`src/rtl/paint_pkg.sv`:
```
// Shared colour codes, canvas default and FSM state encoding for the brush stamper.
// The CLEAR state is only part of the encoding when BRUSH_CLEAR_EN is defined.
package paint_pkg;

    localparam int DEF_CANVAS_DIM = 128;

    typedef logic [2:0] color_t;

    localparam color_t ERASE  = 3'd0;
    localparam color_t RED    = 3'd1;
    localparam color_t GREEN  = 3'd2;
    localparam color_t BLUE   = 3'd3;
    localparam color_t YELLOW = 3'd4;
    localparam color_t PURPLE = 3'd5;
    localparam color_t WHITE  = 3'd6;

    typedef enum logic [1:0] {
        IDLE  = 2'd0,
        STAMP = 2'd1,
        DONE  = 2'd2
`ifdef BRUSH_CLEAR_EN
        , CLEAR = 2'd3
`endif
    } state_t;

endpackage

```
`src/rtl/stamp_clip.sv`:
```
// Clips one axis of a brush square [c-r, c+r] to the canvas [0, CANVAS_DIM-1].
// Uses 9-bit signed arithmetic; an overflowing c+r only occurs when the low bound is already off-canvas.
module stamp_clip #(
    parameter int CANVAS_DIM = 128,
    parameter int CW         = 7
) (
    input  logic [7:0]    i_c,
    input  logic [1:0]    i_r,
    output logic [CW-1:0] o_lo,
    output logic [CW-1:0] o_hi,
    output logic          o_empty
);

    localparam logic signed [8:0] MAX_C = 9'(CANVAS_DIM - 1);

    logic signed [8:0] w_c;
    logic signed [8:0] w_r;
    logic signed [8:0] w_lo_raw;
    logic signed [8:0] w_hi_raw;
    logic signed [8:0] w_lo;
    logic signed [8:0] w_hi;
    logic              w_unused_bits;

    assign w_c      = $signed({1'b0, i_c});
    assign w_r      = $signed({7'd0, i_r});
    assign w_lo_raw = w_c - w_r;
    assign w_hi_raw = w_c + w_r;

    // Saturate both bounds onto the canvas and flag an empty span.
    always_comb begin
        w_lo    = (w_lo_raw < 9'sd0) ? 9'sd0 : w_lo_raw;
        w_hi    = (w_hi_raw > MAX_C) ? MAX_C : w_hi_raw;
        o_empty = (w_lo > w_hi);
        o_lo    = w_lo[CW-1:0];
        o_hi    = w_hi[CW-1:0];
    end

    assign w_unused_bits = ^{w_lo[8:CW], w_hi[8:CW]};

endmodule

```
`src/rtl/brush_stamper.sv`:
```
// Paints a clipped (2r+1)^2 square of one colour, emitting one pixel write per cycle row-major.
// Define BRUSH_CLEAR_EN to add a full-canvas ERASE pass triggered by the clear input.
module brush_stamper
    import paint_pkg::*;
#(
    parameter int CANVAS_DIM = DEF_CANVAS_DIM,
    parameter int MAX_RADIUS = 3
) (
    input  logic                          clk,
    input  logic                          reset,
    input  logic                          req,
    input  logic [7:0]                    cx,
    input  logic [7:0]                    cy,
    input  logic [1:0]                    radius,
    input  logic [2:0]                    color,
    input  logic                          clear,
    output logic                          busy,
    output logic                          done,
    output logic                          we,
    output logic [$clog2(CANVAS_DIM)-1:0] wx,
    output logic [$clog2(CANVAS_DIM)-1:0] wy,
    output logic [2:0]                    wColor
);

    localparam int            CW        = $clog2(CANVAS_DIM);
    localparam logic [1:0]    RAD_MAX   = 2'(MAX_RADIUS);
    localparam logic [CW-1:0] ZERO      = {CW{1'b0}};
    localparam logic [CW-1:0] ONE       = {{(CW-1){1'b0}}, 1'b1};
    localparam logic [CW-1:0] MAX_COORD = CW'(CANVAS_DIM - 1);

    state_t        r_state, w_state_nx;
    logic [CW-1:0] r_lo_x, r_hi_x, r_hi_y;
    logic [CW-1:0] w_lo_x_nx, w_hi_x_nx, w_hi_y_nx;
    logic          r_busy, r_done, r_we;
    logic          w_busy_nx, w_done_nx, w_we_nx;
    logic [CW-1:0] r_wx, r_wy, w_wx_nx, w_wy_nx;
    color_t        r_wcolor, w_wcolor_nx;

    logic [1:0]    w_rad;
    logic [CW-1:0] w_clip_lo_x, w_clip_hi_x, w_clip_lo_y, w_clip_hi_y;
    logic          w_empty_x, w_empty_y;
    logic          w_row_end, w_last;
    logic [CW-1:0] w_adv_wx, w_adv_wy;

    assign w_rad = (radius > RAD_MAX) ? RAD_MAX : radius;

    stamp_clip #(.CANVAS_DIM(CANVAS_DIM), .CW(CW)) u_clip_x (
        .i_c(cx), .i_r(w_rad), .o_lo(w_clip_lo_x), .o_hi(w_clip_hi_x), .o_empty(w_empty_x)
    );

    stamp_clip #(.CANVAS_DIM(CANVAS_DIM), .CW(CW)) u_clip_y (
        .i_c(cy), .i_r(w_rad), .o_lo(w_clip_lo_y), .o_hi(w_clip_hi_y), .o_empty(w_empty_y)
    );

    // Scan position of the pixel following the one currently on the write port.
    assign w_row_end = (r_wx == r_hi_x);
    assign w_last    = w_row_end && (r_wy == r_hi_y);
    assign w_adv_wx  = w_row_end ? r_lo_x : (r_wx + ONE);
    assign w_adv_wy  = w_row_end ? (r_wy + ONE) : r_wy;

`ifndef BRUSH_CLEAR_EN
    logic w_unused_clear;
    assign w_unused_clear = clear;
`endif

    // Next-state and next-output logic; outputs are computed one cycle ahead and registered.
    always_comb begin
        w_state_nx  = r_state;
        w_lo_x_nx   = r_lo_x;
        w_hi_x_nx   = r_hi_x;
        w_hi_y_nx   = r_hi_y;
        w_we_nx     = 1'b0;
        w_done_nx   = 1'b0;
        w_wx_nx     = r_wx;
        w_wy_nx     = r_wy;
        w_wcolor_nx = r_wcolor;
        case (r_state)
            IDLE: begin
`ifdef BRUSH_CLEAR_EN
                if (clear) begin
                    w_state_nx  = CLEAR;
                    w_lo_x_nx   = ZERO;
                    w_hi_x_nx   = MAX_COORD;
                    w_hi_y_nx   = MAX_COORD;
                    w_we_nx     = 1'b1;
                    w_wx_nx     = ZERO;
                    w_wy_nx     = ZERO;
                    w_wcolor_nx = ERASE;
                end else
`endif
                if (req) begin
                    w_lo_x_nx   = w_clip_lo_x;
                    w_hi_x_nx   = w_clip_hi_x;
                    w_hi_y_nx   = w_clip_hi_y;
                    w_wcolor_nx = color;
                    if (w_empty_x || w_empty_y) begin
                        w_state_nx = DONE;
                        w_done_nx  = 1'b1;
                    end else begin
                        w_state_nx = STAMP;
                        w_we_nx    = 1'b1;
                        w_wx_nx    = w_clip_lo_x;
                        w_wy_nx    = w_clip_lo_y;
                    end
                end else begin
                    w_state_nx = IDLE;
                end
            end
            STAMP: begin
                if (w_last) begin
                    w_state_nx = DONE;
                    w_done_nx  = 1'b1;
                end else begin
                    w_we_nx = 1'b1;
                    w_wx_nx = w_adv_wx;
                    w_wy_nx = w_adv_wy;
                end
            end
`ifdef BRUSH_CLEAR_EN
            CLEAR: begin
                if (w_last) begin
                    w_state_nx = DONE;
                    w_done_nx  = 1'b1;
                end else begin
                    w_we_nx = 1'b1;
                    w_wx_nx = w_adv_wx;
                    w_wy_nx = w_adv_wy;
                end
            end
`endif
            DONE: begin
                w_state_nx = IDLE;
            end
            default: begin
                w_state_nx = IDLE;
            end
        endcase
        w_busy_nx = (w_state_nx != IDLE);
    end

    // State, scan bounds and registered outputs.
    always_ff @(posedge clk) begin
        if (reset) begin
            r_state  <= IDLE;
            r_lo_x   <= ZERO;
            r_hi_x   <= ZERO;
            r_hi_y   <= ZERO;
            r_busy   <= 1'b0;
            r_done   <= 1'b0;
            r_we     <= 1'b0;
            r_wx     <= ZERO;
            r_wy     <= ZERO;
            r_wcolor <= ERASE;
        end else begin
            r_state  <= w_state_nx;
            r_lo_x   <= w_lo_x_nx;
            r_hi_x   <= w_hi_x_nx;
            r_hi_y   <= w_hi_y_nx;
            r_busy   <= w_busy_nx;
            r_done   <= w_done_nx;
            r_we     <= w_we_nx;
            r_wx     <= w_wx_nx;
            r_wy     <= w_wy_nx;
            r_wcolor <= w_wcolor_nx;
        end
    end

    assign busy   = r_busy;
    assign done   = r_done;
    assign we     = r_we;
    assign wx     = r_wx;
    assign wy     = r_wy;
    assign wColor = r_wcolor;

endmodule

```
`config.mk`:
```
export PLATFORM = asap7
export DESIGN_NAME = brush_stamper
export DESIGN_NICKNAME = d
export VERILOG_FILES = /design/src/rtl/paint_pkg.sv /design/src/rtl/stamp_clip.sv /design/src/rtl/brush_stamper.sv
export SDC_FILE = /design/constraint.sdc
export NUM_CORES = 1
export LEC_CHECK = 0
export BUFFER_PORTS_ARGS = -buffer_cell BUFx3_ASAP7_75t_R
export CAP_MARGIN = 20
export CORE_MARGIN = 2
export CORE_UTILIZATION = 45
export CORNER = TC
export DETAILED_ROUTE_END_ITERATION = 12
export PLACE_DENSITY = 0.77
export SKIP_CTS_REPAIR_TIMING = 1
export SYNTH_ARGS = -nofsm -noshare
export SYNTH_HDL_FRONTEND = slang
export SYNTH_SLANG_ARGS = --single-unit
```
`constraint.sdc`:
```
# times in ps, capacitances in fF
create_clock -name clk -period 320 [get_ports clk]
set_input_delay 16 -clock clk [delete_from_list [all_inputs] [get_ports clk]]
set_output_delay 16 -clock clk [all_outputs]
set_load 1 [all_outputs]
```
Yosys cells after proc, flatten, opt, wreduce, memory -nomap -nowiden. Cells that the tools add are included.

Flip-flop bits (word level): 43. Input port bits: 25. Output and inout port bits: 20. Word-level logic and storage cells: 63.

Add/sub/neg operators: 6. $lt $le $gt $ge: 6. Equal/unequal tests: 7. Muxes and demuxes: 26. Reductions and logical operators: 8.

Operators with widths (count): $mux W7 (8); $mux W9 (4); $pmux W7 S2 (2); $add A8 B2 Y9 (2); $gt A9 B8 Y1 const B (2); $gt A9 B9 Y1 (2); $lt A9 B1 Y1 const B (2); $sub A8 B2 Y9 (2); $add A7 B1 Y7 const B (2); $eq A7 B7 Y1 (2); $ne A2 B2 Y1 const B (4); $mux W1 (6); $mux W2 (3); $reduce_and A5 Y1 (1); $pmux W1 S2 (2); $pmux W2 S2 (1); $reduce_and A4 Y1 (1); $reduce_bool A2 Y1 (2); $eq A2 B1 Y1 const B (1); $logic_not A2 Y1 (1); $reduce_and A2 Y1 (1); $logic_and A1 B1 Y1 (1); $logic_or A1 B1 Y1 (1).

Logic depth before layout (Yosys ltp). Gate-level depths: netlist of run 1.

Word-level depth: 9. Mapped depth: 10. Gate-level depth less buffers: 9.

By module. From an unflattened synthesis of run 1, not the netlist that was laid out.

Cell total of the unflattened synthesis: 370. Area total of the unflattened synthesis: 45.446 sq um.

Modules (own cells, without submodules): brush_stamper (instances 1, cells an instance 254, area each 33.257 sq um, sequential area each 12.539 sq um); stamp_clip (instances 2, cells an instance 58, area each 6.094 sq um, sequential area each 0.000 sq um).

Worst setup path before layout of run 1. OpenSTA, ideal clock, no wires.

Kind: input -> register. Start point: input radius[1]. End point: register r_wx[2] (netlist: wx[2]). Setup time: 20.3 ps. Arrival time: 310.2 ps. Data required time: 299.7 ps. Setup slack: -10.5 ps. Stages: 9. Path buffers: 1. Cell sequence: INVx1 FAx1 INVx1 OR5x1 AO22x2 NOR2x2 OA21x2 BUFx6f AO32x2.

Word-level cells in the longest chain between the ends: 7. Elaborated cells on any way between the ends: 20. Classes of those cells: add/sub: 4; order compare: 6; eq/ne: 1; mux: 7; reduce/logical: 2.

RTL lines: from (decl) (line brush_stamper.sv:14) `input logic [1:0] radius,`; $sub A8 B2 Y9 or $add A8 B2 Y9 (tied branches) (line stamp_clip.sv:26, stamp_clip.sv:27); $lt A9 B1 Y1 or $gt A9 B8 Y1 (tied branches) (line stamp_clip.sv:31, stamp_clip.sv:32); $mux W9 (on tied branches) (line stamp_clip.sv:31, stamp_clip.sv:32); $gt A9 B9 Y1 (line stamp_clip.sv:33) `o_empty = (w_lo > w_hi);`; $logic_or A1 B1 Y1 (line brush_stamper.sv:96) `if (w_empty_x || w_empty_y) begin`; $ne A2 B2 Y1 (no line); $reduce_and A4 Y1 (no line); to (signal assigned) (line brush_stamper.sv:162) `r_wx <= w_wx_nx;`; to (decl) (line brush_stamper.sv:36) `logic [CW-1:0] r_wx, r_wy, w_wx_nx, w_wy_nx;`.

Parallel ways exist; a longest one is shown, timed or not. The select of a mux whose other input is x is not followed. A chain may end at the register's enable or synchronous reset.

Final worst setup path of run 1.
Start point: register r_wx[4] (netlist: wx[4]). End point: register r_wy[3] (netlist: wy[3]).

Word-level cells in the longest chain between the ends: 4. Elaborated cells on any way between the ends: 5. Classes of those cells: eq/ne: 3; reduce/logical: 2.

RTL lines: $eq A7 B7 Y1 * (line brush_stamper.sv:56) `assign w_row_end = (r_wx == r_hi_x);`; $logic_and A1 B1 Y1 (line brush_stamper.sv:57) `assign w_last = w_row_end && (r_wy == r_hi_y);`; $ne A2 B2 Y1 (no line); $reduce_and A5 Y1 (no line) *; to (signal assigned) (line brush_stamper.sv:163) `r_wy <= w_wy_nx;`; to (decl) (line brush_stamper.sv:36).

Mark *: on every way between the ends. The rest lies on a longest branch, timed or not.

==> results of run 1 <==
## routing by layer
layer	up-vias	wire length, um
M4	25	71
M2	1680	360
M7	-	0
M1	1297	-
M6	0	0
M5	0	24
M3	179	418
## registers in the layout (all words and copies together) (netlist names)
name     flops
r_hi_x       7
r_hi_y       7
r_lo_x       7
wx           7
wy           7
wColor       3
r_state      2
busy         1
done         1
we           1
## synth_stat cells, types with 2 or more instances
master / number
INVx1: 53
DFFHQNx1: 43
XNOR2x2: 31
NAND2x1: 24
AO21x1: 18
OA211x2: 18
BUFx2: 16
OR2x2: 15
AO221x1: 14
NOR2x1: 13
AND3x1: 12
OR3x1: 12
OA21x2: 10
AND2x2: 8
OAI21x1: 8
AOI211x1: 7
AOI21x1: 7
AO32x1: 5
AND4x1: 4
FAx1: 4
OR5x1: 4
AO32x2: 3
NAND3x1: 3
XOR2x2: 3
BUFx4f: 2
BUFx6f: 2
OR4x1: 2
## logic make-up (layout without fill, tap and decap cells)
kind of cell / after synthesis / in the layout / synth area share
adders and majority gates: 4 / 4 / 0.0186
DFF: 43 / 43 / 0.286
and+or+nand+nor: 102 / 102 / 0.219
buffers and inverters: 73 / 126 / 0.0913
AOI/OAI and AO/OA: 94 / 94 / 0.262
xor gates and xnor gates: 34 / 34 / 0.124
## power by group through the flow
stage	clock, W	sequential [W]	combinational [W]
after detailed placement	0	0.000195	0.000151
after global placement	0	0.000195	0.000149
after CTS	0.0000877	0.000188	0.000151
after floorplan	0	0.000196	0.000115
final	0.0000869	0.000188	0.000151
after global routing	0.0000924	0.000188	0.000158
## final cells by class
cell class,instances,area (um^2)
fill,500,41.7
multi-input combinational,234,27.4
sequential,43,12.5
timing repair buffer,65,5.69
inverter,53,2.32
tap,70,2.04
clock buffer,6,0.569
clock inverter,2,0.175
## tightest hold or removal path, cell delays in order
cell and delay [ps]:
BUFx3 17, OAI21x1 8, OAI21x1 8, OAI21x1 12, AOI221x1 13
## through the flow
| stage | area, um^2 | hold WS (ps) | instances | setup WS [ps] | power (W) |
|---|---|---|---|---|---|
| after floorplan | 43.9 | 42.0 | 350 | 0.433 | 0.000311 |
| after global placement | 50.0 | 57.6 | 465 | 13.6 | 0.000344 |
| after detailed placement | 50.0 | 56.9 | 465 | 11.7 | 0.000345 |
| after CTS | 50.7 | -0.542 | 473 | 19.8 | 0.000426 |
| after global routing | 50.7 | 0.131 | 473 | 11.0 | 0.000439 |
| final | 50.7 | 0.791 | 473 | 17.2 | 0.000425 |
## final timing paths
path                          start                      to  slack [ps]
max              wx[4]$_SDFFE_PP0P_      wy[3]$_SDFFE_PP0P_          17
min reg2reg  r_lo_x[5]$_SDFFE_PP0P_  r_lo_x[5]$_SDFFE_PP0P_          57
max reg2reg      wx[4]$_SDFFE_PP0P_      wy[3]$_SDFFE_PP0P_          17
min                           cy[6]      wy[6]$_SDFFE_PP0P_         0.8
==> run metrics, run 1 <==
Post-Route Utilization 0.549; Peak Freq approximately 3.3 GHz; Overflow after GRT 0; global route hottest layer M2; Vias 3181; core area roughly 90 um^2; leakage power 43.3 nW; crit path DAT about 350 ps; CP peak stage delay between 60 and 70 ps; CTS buffer count 5; vias in the first global route 2879; Setup crit start kind flip-flop; status complete, no violations; largest net degree at the start of global routing 26; Final HPWL DP around 720 um; CTS tree done; worst slew pin tran about 130 ps; Initial DRT Pass Iterations 4; RSZ-0062 raised after global routing no; Crit Path Category reg -> reg; leading register cell type out of synthesis DFFHQNx1; Routed Antenna Nets 0; Final setup viols 0; Final Hold Viols 0; hold crit path type in -> reg; register bit total from synthesis 43; Slowest-stage cell, CP DFFHQNx1; share of layout cells above drive strength 1 0.417; Clock Tree Buf Depth 2; mapped cell area about 44 um^2; P_sw ~0.00013 W; yosys warns 1; routability-driven placement congestion ratio roughly 0.59; htree depth 2; M3 usage 0.109; area delta synth->final 15.4%; most frequent cells in the layout BUFx3, INVx1, DFFHQNx1; critical path cell sequence XNOR2x2 > AND3x1 > AND2x4 > AO21x1 > AO21x1 > AO21x1; Seq/Total Area, Yosys 0.286; top cells by area, synth DFFHQNx1, XNOR2x2, INVx1; Antenna diodes 0; Most Frequent Cell on Critical Path AO21x1; Max VDD drop 3.18 mV; leading area contributor after synthesis DFFHQNx1; Synth top area share 0.286; Initial Util 0.475; hold depth 5; CTS Root Cell BUFx2; Boundary Pins 45; Worst setup EP type flip-flop; Die Area ~190 um^2; CP required around 360 ps; CTS Sinks 43; Max-Cap Viols 0; Unique masters post-synth 36; sequential share of power 0.441; leading cell type in the layout, fill and taps excluded BUFx3; setup tns final 0 ps; GR Util M4 0.0142; DIE WIDTH approximately 14 um; Avg Inst Size Synth 0.125 um^2; power share of the clock group 0.204; Final #Nets roughly 430; PortBufs 43; M2 usage 0.124; Crit Path Max Fanout 8; Final min period approximately 300 ps; DR WL/cell 1.85 um; Final Skew about 6.9 ps; power density cells about 8400 nW/um^2; Cell Int Power 0.000290 W; Tot GR Track Use 0.0543; Via density 6.73; crit path buf inv count 0; Die H ~14 um; Largest delay share family, worst path compound AO/OA/AOI/OAI gates; logic gate share of total power 0.354; Sw Ratio 0.317; count of final max-slew check failures 0; Post-Route WL 874 um; Worst path depth 6; asr flop ratio synth 0; Syn Nets about 380; Worst-Skew Late Latency 58 ps; Cells after Synth 350; num rows 35; slew margin rel. 0.596; global-route wire length before repair about 1.4 mm; drt drc 0; Tcrit/Tclk final 0.946; R2R depth 6; First DRT Iteration DRCs 82; clock slew at reported path FFs between 40 and 50 ps
Power figures use the tool's default switching activity.
==> inputs of run 2 (changes only) <==
--- a/config.mk
+++ b/config.mk
@@ -5,13 +5,14 @@
 export SDC_FILE = /design/constraint.sdc
 export NUM_CORES = 1
 export LEC_CHECK = 0
+export ABC_AREA = 1
 export BUFFER_PORTS_ARGS = -buffer_cell BUFx3_ASAP7_75t_R
 export CAP_MARGIN = 20
 export CORE_MARGIN = 2
 export CORE_UTILIZATION = 45
 export CORNER = TC
 export DETAILED_ROUTE_END_ITERATION = 12
-export PLACE_DENSITY = 0.77
+export PLACE_DENSITY = 0.76
 export SKIP_CTS_REPAIR_TIMING = 1
 export SYNTH_ARGS = -nofsm -noshare
 export SYNTH_HDL_FRONTEND = slang
==> run metrics, run 2 <==
status complete, no violations; Initial Util 0.469 (-0.00627); CTS tree done; worst hold path endpoint r_hi_y[5]$_SDFFE_PP0P_; Peak Freq 3.24 GHz (-1.8%); Via density 6.22 (-7.5%); Final #Nets 476 (+10%); First DRT Iteration DRCs 66 (-20%); sequential share of power 0.418 (-0.023); most common cell in the netlist INVx1; clock slew at reported path FFs 37 ps (-3 ps); slew margin rel. 0.696 (+0.100); CP required 360 ps (-4 ps); Worst setup EP type flip-flop; global-route wire length before repair 1.44 mm (+3.9%); setup tns final 0 ps (unchanged); Slowest-stage cell, CP DFFHQNx1; leakage power 46.5 nW (+7.4%); critical path cell sequence XOR2x2 > NOR2x1 > NAND2x2 > NOR2x2 > AOI21x1 > INVx4 > NAND2x2 > NAND2x1 > AOI21x1; num rows 37 (+5.7%); Post-Route WL 892 um (+2.1%); htree depth 2 (unchanged); Largest delay share family, worst path simple AND/OR/NAND/NOR gates; FILL cells 541 (+8.2%); Tcrit/Tclk final 0.964 (+0.0175); Final HPWL DP 728 um (+0.83%); CP peak stage delay 70 ps (about the same); Syn Nets 411 (+8.4%); CTS Sinks 43 (unchanged); yosys warns 1 (unchanged); Critical R2R Launch wx[6]$_SDFFE_PP0P_; hold depth 4 (-1); Final setup viols 0 (unchanged); Cells after Synth 382 (+9.1%); Post-Route Utilization 0.547 (-0.00231); Antenna diodes 0 (unchanged); vias in the first global route 3128 (+8.6%); Cell Int Power 0.000299 W (+2.9%); DR WL/cell 1.71 um (-7.3%); largest net degree at the start of global routing 30 (+15%); leading area contributor after synthesis DFFHQNx1; RSZ-0062 raised after global routing no; share of layout cells above drive strength 1 0.403 (-0.0142); Setup crit start kind flip-flop; crit path buf inv count 1 (+1); Post-synth top cells INVx1, DFFHQNx1, NOR2x1, NAND2x1, AOI21x1; register bit total from synthesis 43 (unchanged); logic gate share of total power 0.395 (+0.041); Max VDD drop 3.13 mV (-1.7%); Synth top area share 0.262 (-0.0234); Clock Tree Buf Depth 2 (unchanged); drt drc 0 (unchanged); Final Hold Viols 0 (unchanged); Initial DRT Pass Iterations 4 (unchanged); Crit Path Max Fanout 9 (+1); CTS buffer count 5 (unchanged); mapped cell area 47.8 um^2 (+8.9%); Final Skew 4.76 ps (-2.15 ps); Vias 3240 (+1.9%); asr flop ratio synth 0 (unchanged); Tot GR Track Use 0.0523 (-0.00206); Unique masters post-synth 33 (-8.3%); routability-driven placement congestion ratio 0.558 (-5.1%); Seq/Total Area, Yosys 0.262 (-0.0234); Boundary Pins 45 (unchanged); worst slew pin tran 97.2 ps (-32.0 ps); DIE WIDTH 14.3 um (+3.1%); Register-to-Register Setup Slack 12 ps (-6 ps); R2R depth 9 (+3); CTS Root Cell BUFx2; area delta synth->final 16.5%; leading register cell type out of synthesis DFFHQNx1; Die Area 205 um^2 (+6.3%); core area 102 um^2 (+10%); Worst-Skew Late Latency 54 ps (-3 ps); Final min period 308 ps (+5.60 ps); Max-Cap Viols 0 (unchanged); Critical R2R Capture wx[3]$_SDFFE_PP0P_; Die H 14.3 um (+3.1%); Setup crit start wx[6]$_SDFFE_PP0P_; PortBufs 43 (unchanged); most frequent cells in the layout BUFx3, INVx1, DFFHQNx1; top cells by area, synth DFFHQNx1, XOR2x2, AOI21x1; leading cell type in the layout, fill and taps excluded BUFx3; power share of the clock group 0.187 (-0.017); worst min-delay path startpoint cy[5]; Crit Path Category reg -> reg; power density cells 8100 nW/um^2 (-3.4%); P_sw 0.000153 W (+13%); Routed Antenna Nets 0 (unchanged); hold crit path type in -> reg; Overflow after GRT 0 (unchanged); Avg Inst Size Synth 0.125 um^2 (-0.19%); crit path DAT 348 ps (about the same); count of final max-slew check failures 0 (unchanged); Sw Ratio 0.338 (+0.0211)
[run 2: how the worst max path moves through the flow]
| stage | depth (start not counted) | slack, ps | endpoint |
|---|---|---|---|
| floorplan | 11 | 1 | wy[4]$_SDFFE_PP0P_ |
| global placement | 8 | 8 | wx[3]$_SDFFE_PP0P_ |
| detailed placement | 14 | 6 | wy[3]$_SDFFE_PP0P_ |
| CTS | 8 | 0.7 | wx[3]$_SDFFE_PP0P_ |
| global route | 9 | 0.06 | wx[3]$_SDFFE_PP0P_ |
| finish | 9 | 12 | wx[3]$_SDFFE_PP0P_ |
[run 2: kinds of logic (layout without fill, tap and decap cells)]
family          count (synthesis)  count (layout)  share of synthesized area
compound gates                104             104                      0.251
xor+xnor                       34              34                      0.115
fa+ha+maj                       4               4                     0.0171
buf+inv                        72             137                     0.0838
flops                          43              43                      0.262
simple gates                  125             125                      0.271
[run 2: routing by layer]
layer,routed length [um],GRT usage,part of all wire,vias to the layer above
M1,-,-,-,1335
M2,355,0.114,0.40,1749
M3,444,0.108,0.50,129
M4,68,0.0155,0.076,27
M5,24,0.0145,0.027,0
M6,0,0,0,0
M7,0,0,0,-
[run 2: final cells by class]
cell class | instances | area, um^2 | area share
clock buffer | 7 | 0.685 | 0.0123
inverter | 54 | 2.48 | 0.0445
multi-input combinational | 267 | 31.3 | 0.561
sequential | 43 | 12.5 | 0.225
tap | 74 | 2.16 | 0.0387
timing repair buffer | 76 | 6.58 | 0.118
[run 2: metrics by stage]
step	instance area (um^2)	power [W]	worst slack [ps]	std cells	hold slack [ps]
final	55.7	0.000451	11.6	521	2.23
after global routing	55.7	0.000466	0.0570	521	0.351
after CTS	54.4	0.000449	0.662	504	-23.2
after detailed placement	53.7	0.000371	5.51	497	42.5
after global placement	53.7	0.000369	8.38	497	42.3
after floorplan	47.9	0.000336	1.15	382	26.8
[run 2: worst reg2reg max path, stage delays in order (launching register included)]
cell and delay (ps):
DFFHQNx1 70, XOR2x2 41, NOR2x1 14, NAND2x2 17, NOR2x2 24, AOI21x1 36, INVx4 24, NAND2x2 34
NAND2x1 20, AOI21x1 15
[run 2: power groups by stage]
stage	Sequential, W	Clock, W	Combinational [W]
floorplan	0.000196	0	0.000141
global placement	0.000196	0	0.000173
detailed placement	0.000196	0	0.000175
CTS	0.000189	0.0000848	0.000175
global route	0.000190	0.0000891	0.000187
finish	0.000189	0.0000842	0.000178
==> inputs of run 3 (changes only) <==
--- a/config.mk
+++ b/config.mk
@@ -6,7 +6,7 @@
 export NUM_CORES = 1
 export LEC_CHECK = 0
 export ABC_AREA = 1
-export BUFFER_PORTS_ARGS = -buffer_cell BUFx3_ASAP7_75t_R
+export BUFFER_PORTS_ARGS = -buffer_cell BUFx2_ASAP7_75t_R
 export CAP_MARGIN = 20
 export CORE_MARGIN = 2
 export CORE_UTILIZATION = 45
==> run metrics, run 3 (same netlist as run 2, synthesis figures left out) <==
status complete, no violations; First DRT Iteration DRCs 59 (-11%); post-route cell area 55.2 um^2 (-0.86%); Final setup viols 0 (unchanged); Die H 14.3 um (unchanged); most frequent cells in the layout BUFx2, INVx1, DFFHQNx1; leakage power 44.6 nW (-4.1%); hold crit path type in -> reg; Initial Util 0.469 (unchanged); area delta synth->final 15.5%; R2R depth 8 (-1); CTS buffer count 5 (unchanged); Worst-Skew Late Latency 56 ps (+2 ps); vias in the first global route 3126 (-0.064%); Via density 6.22 (about the same); footprint of the multi-input gates 31.4 um^2 (+0.47%); Setup crit start kind flip-flop; Max-Cap Viols 0 (unchanged); Cell Int Power 0.000291 W (-2.8%); Peak Freq 3.26 GHz (+0.49%); CTS tree done; Boundary Pins 45 (unchanged); Register-to-Register Setup Slack 13 ps (about the same); htree depth 2 (unchanged); Tot GR Track Use 0.0542 (+0.00191); clock slew at reported path FFs 39 ps (+2 ps); Worst setup EP type flip-flop; P_sw 0.000154 W (+1.2%); worst slew pin tran 99.2 ps (+2.04 ps); largest net degree at the start of global routing 30 (unchanged); CTS Root Cell BUFx2; power share of the clock group 0.183 (-0.004); share of layout cells above drive strength 1 0.405 (+0.00266); Final Skew 5.54 ps (+0.774 ps); Slowest-stage cell, CP DFFHQNx1; critical path cell sequence XNOR2x2 > NAND3x1 > NOR2x2 > AOI21x1 > OAI21x1 > BUFx6f > AND2x2 > NOR2x1; Routed Antenna Nets 0 (unchanged); RSZ-0062 raised after global routing no; DIE WIDTH 14.3 um (unchanged); power density cells 8050 nW/um^2 (-0.59%); Antenna diodes 0 (unchanged); Clock Tree Buf Depth 2 (unchanged); routability-driven placement congestion ratio 0.591 (+6.0%); Post-Route WL 915 um (+2.6%); PortBufs 43 (unchanged); core area 102 um^2 (unchanged); Tcrit/Tclk final 0.959 (-0.00466); Final Hold Viols 0 (unchanged); Final min period 307 ps (-1.49 ps); sequential share of power 0.424 (+0.006); slew margin rel. 0.690 (-0.00638); Post-DP Area 53.4 um^2 (-0.68%); CTS Sinks 43 (unchanged); Final HPWL DP 739 um (+1.5%); logic gate share of total power 0.393 (-0.002); Critical R2R Capture wy[0]$_SDFFE_PP0P_; FILL cells 539 (-0.37%); Die Area 205 um^2 (unchanged); CP Capture Point wy[0]$_SDFFE_PP0P_; DR WL/cell 1.75 um (+2.2%); Sw Ratio 0.347 (+0.00896); leading cell type in the layout, fill and taps excluded BUFx2; drt drc 0 (unchanged); Crit Path Max Fanout 14 (+5); Vias 3251 (+0.34%); min setup slack post-route 13.1 ps (+1.49 ps); crit path DAT 350 ps (+2 ps); Overflow after GRT 0 (unchanged); sequential standard cell area 12.5 um^2 (unchanged); Initial DRT Pass Iterations 4 (unchanged); CP required 363 ps (+3 ps); count of final max-slew check failures 0 (unchanged); num rows 37 (unchanged); Final #Nets 477 (+0.21%); worst slack at placement 1.28 ps (-4.23 ps); Critical R2R Launch wx[4]$_SDFFE_PP0P_; total power 0.000445 W (-1.4%); CP peak stage delay 73 ps (+3 ps); Max VDD drop 3.35 mV (+6.9%); global-route wire length before repair 1.50 mm (+3.6%); Setup crit start wx[4]$_SDFFE_PP0P_; setup tns final 0 ps (unchanged); Crit Path Category reg -> reg
run 3: worst min path at each step:
stage / startpoint / endpoint / slack [ps] / depth (start not counted)
floorplan: color[0] / wColor[0]$_SDFFE_PP0P_ / 27 / 1
global placement: color[2] / wColor[2]$_SDFFE_PP0P_ / 44 / 2
detailed placement: color[2] / wColor[2]$_SDFFE_PP0P_ / 44 / 2
CTS: color[1] / wColor[1]$_SDFFE_PP0P_ / -24 / 2
global route: cx[2] / r_hi_x[2]$_SDFFE_PP0P_ / 0.005 / 4
finish: cx[2] / r_hi_x[2]$_SDFFE_PP0P_ / 0.5 / 4
run 3: through the flow:
step                       util  hold WS, ps  instances
final                     0.542        0.496        523
after global routing      0.542      0.00450        523
after CTS                 0.530        -24.1        508
after detailed placement  0.524         43.8        500
after global placement    0.524         43.7        500
after floorplan               -         26.8        382
run 3: routing by layer:
metal / track usage / wire, um / part of all wire
M6: 0 / 0 / 0
M5: 0.0155 / 26 / 0.028
M4: 0.0150 / 71 / 0.078
M7: 0 / 0 / 0
M3: 0.108 / 448 / 0.49
M2: 0.124 / 368 / 0.40
run 3: power groups by stage:
| stage | Combinational (W) | Sequential [W] | Clock [W] |
|---|---|---|---|
| floorplan | 0.000141 | 0.000196 | 0 |
| global placement | 0.000170 | 0.000196 | 0 |
| detailed placement | 0.000172 | 0.000196 | 0 |
| CTS | 0.000172 | 0.000189 | 0.0000815 |
| global route | 0.000184 | 0.000190 | 0.0000857 |
| finish | 0.000175 | 0.000189 | 0.0000814 |
run 3: layout make-up:
class,count,share of cell area
multi-input combinational,268,0.569
timing repair buffer,76,0.108
clock buffer,8,0.0121
tap,74,0.0391
sequential,43,0.227
inverter,54,0.0449
run 3: worst max-delay path, delay by kind of cell (launching register included):
family / cells / cell delay [ps]
AND/OR/NAND/NOR: 4 / 87
XOR/XNOR: 1 / 43
AO/OA/AOI/OAI: 2 / 59
buffers and inverters: 1 / 28
flip-flops: 1 / 73
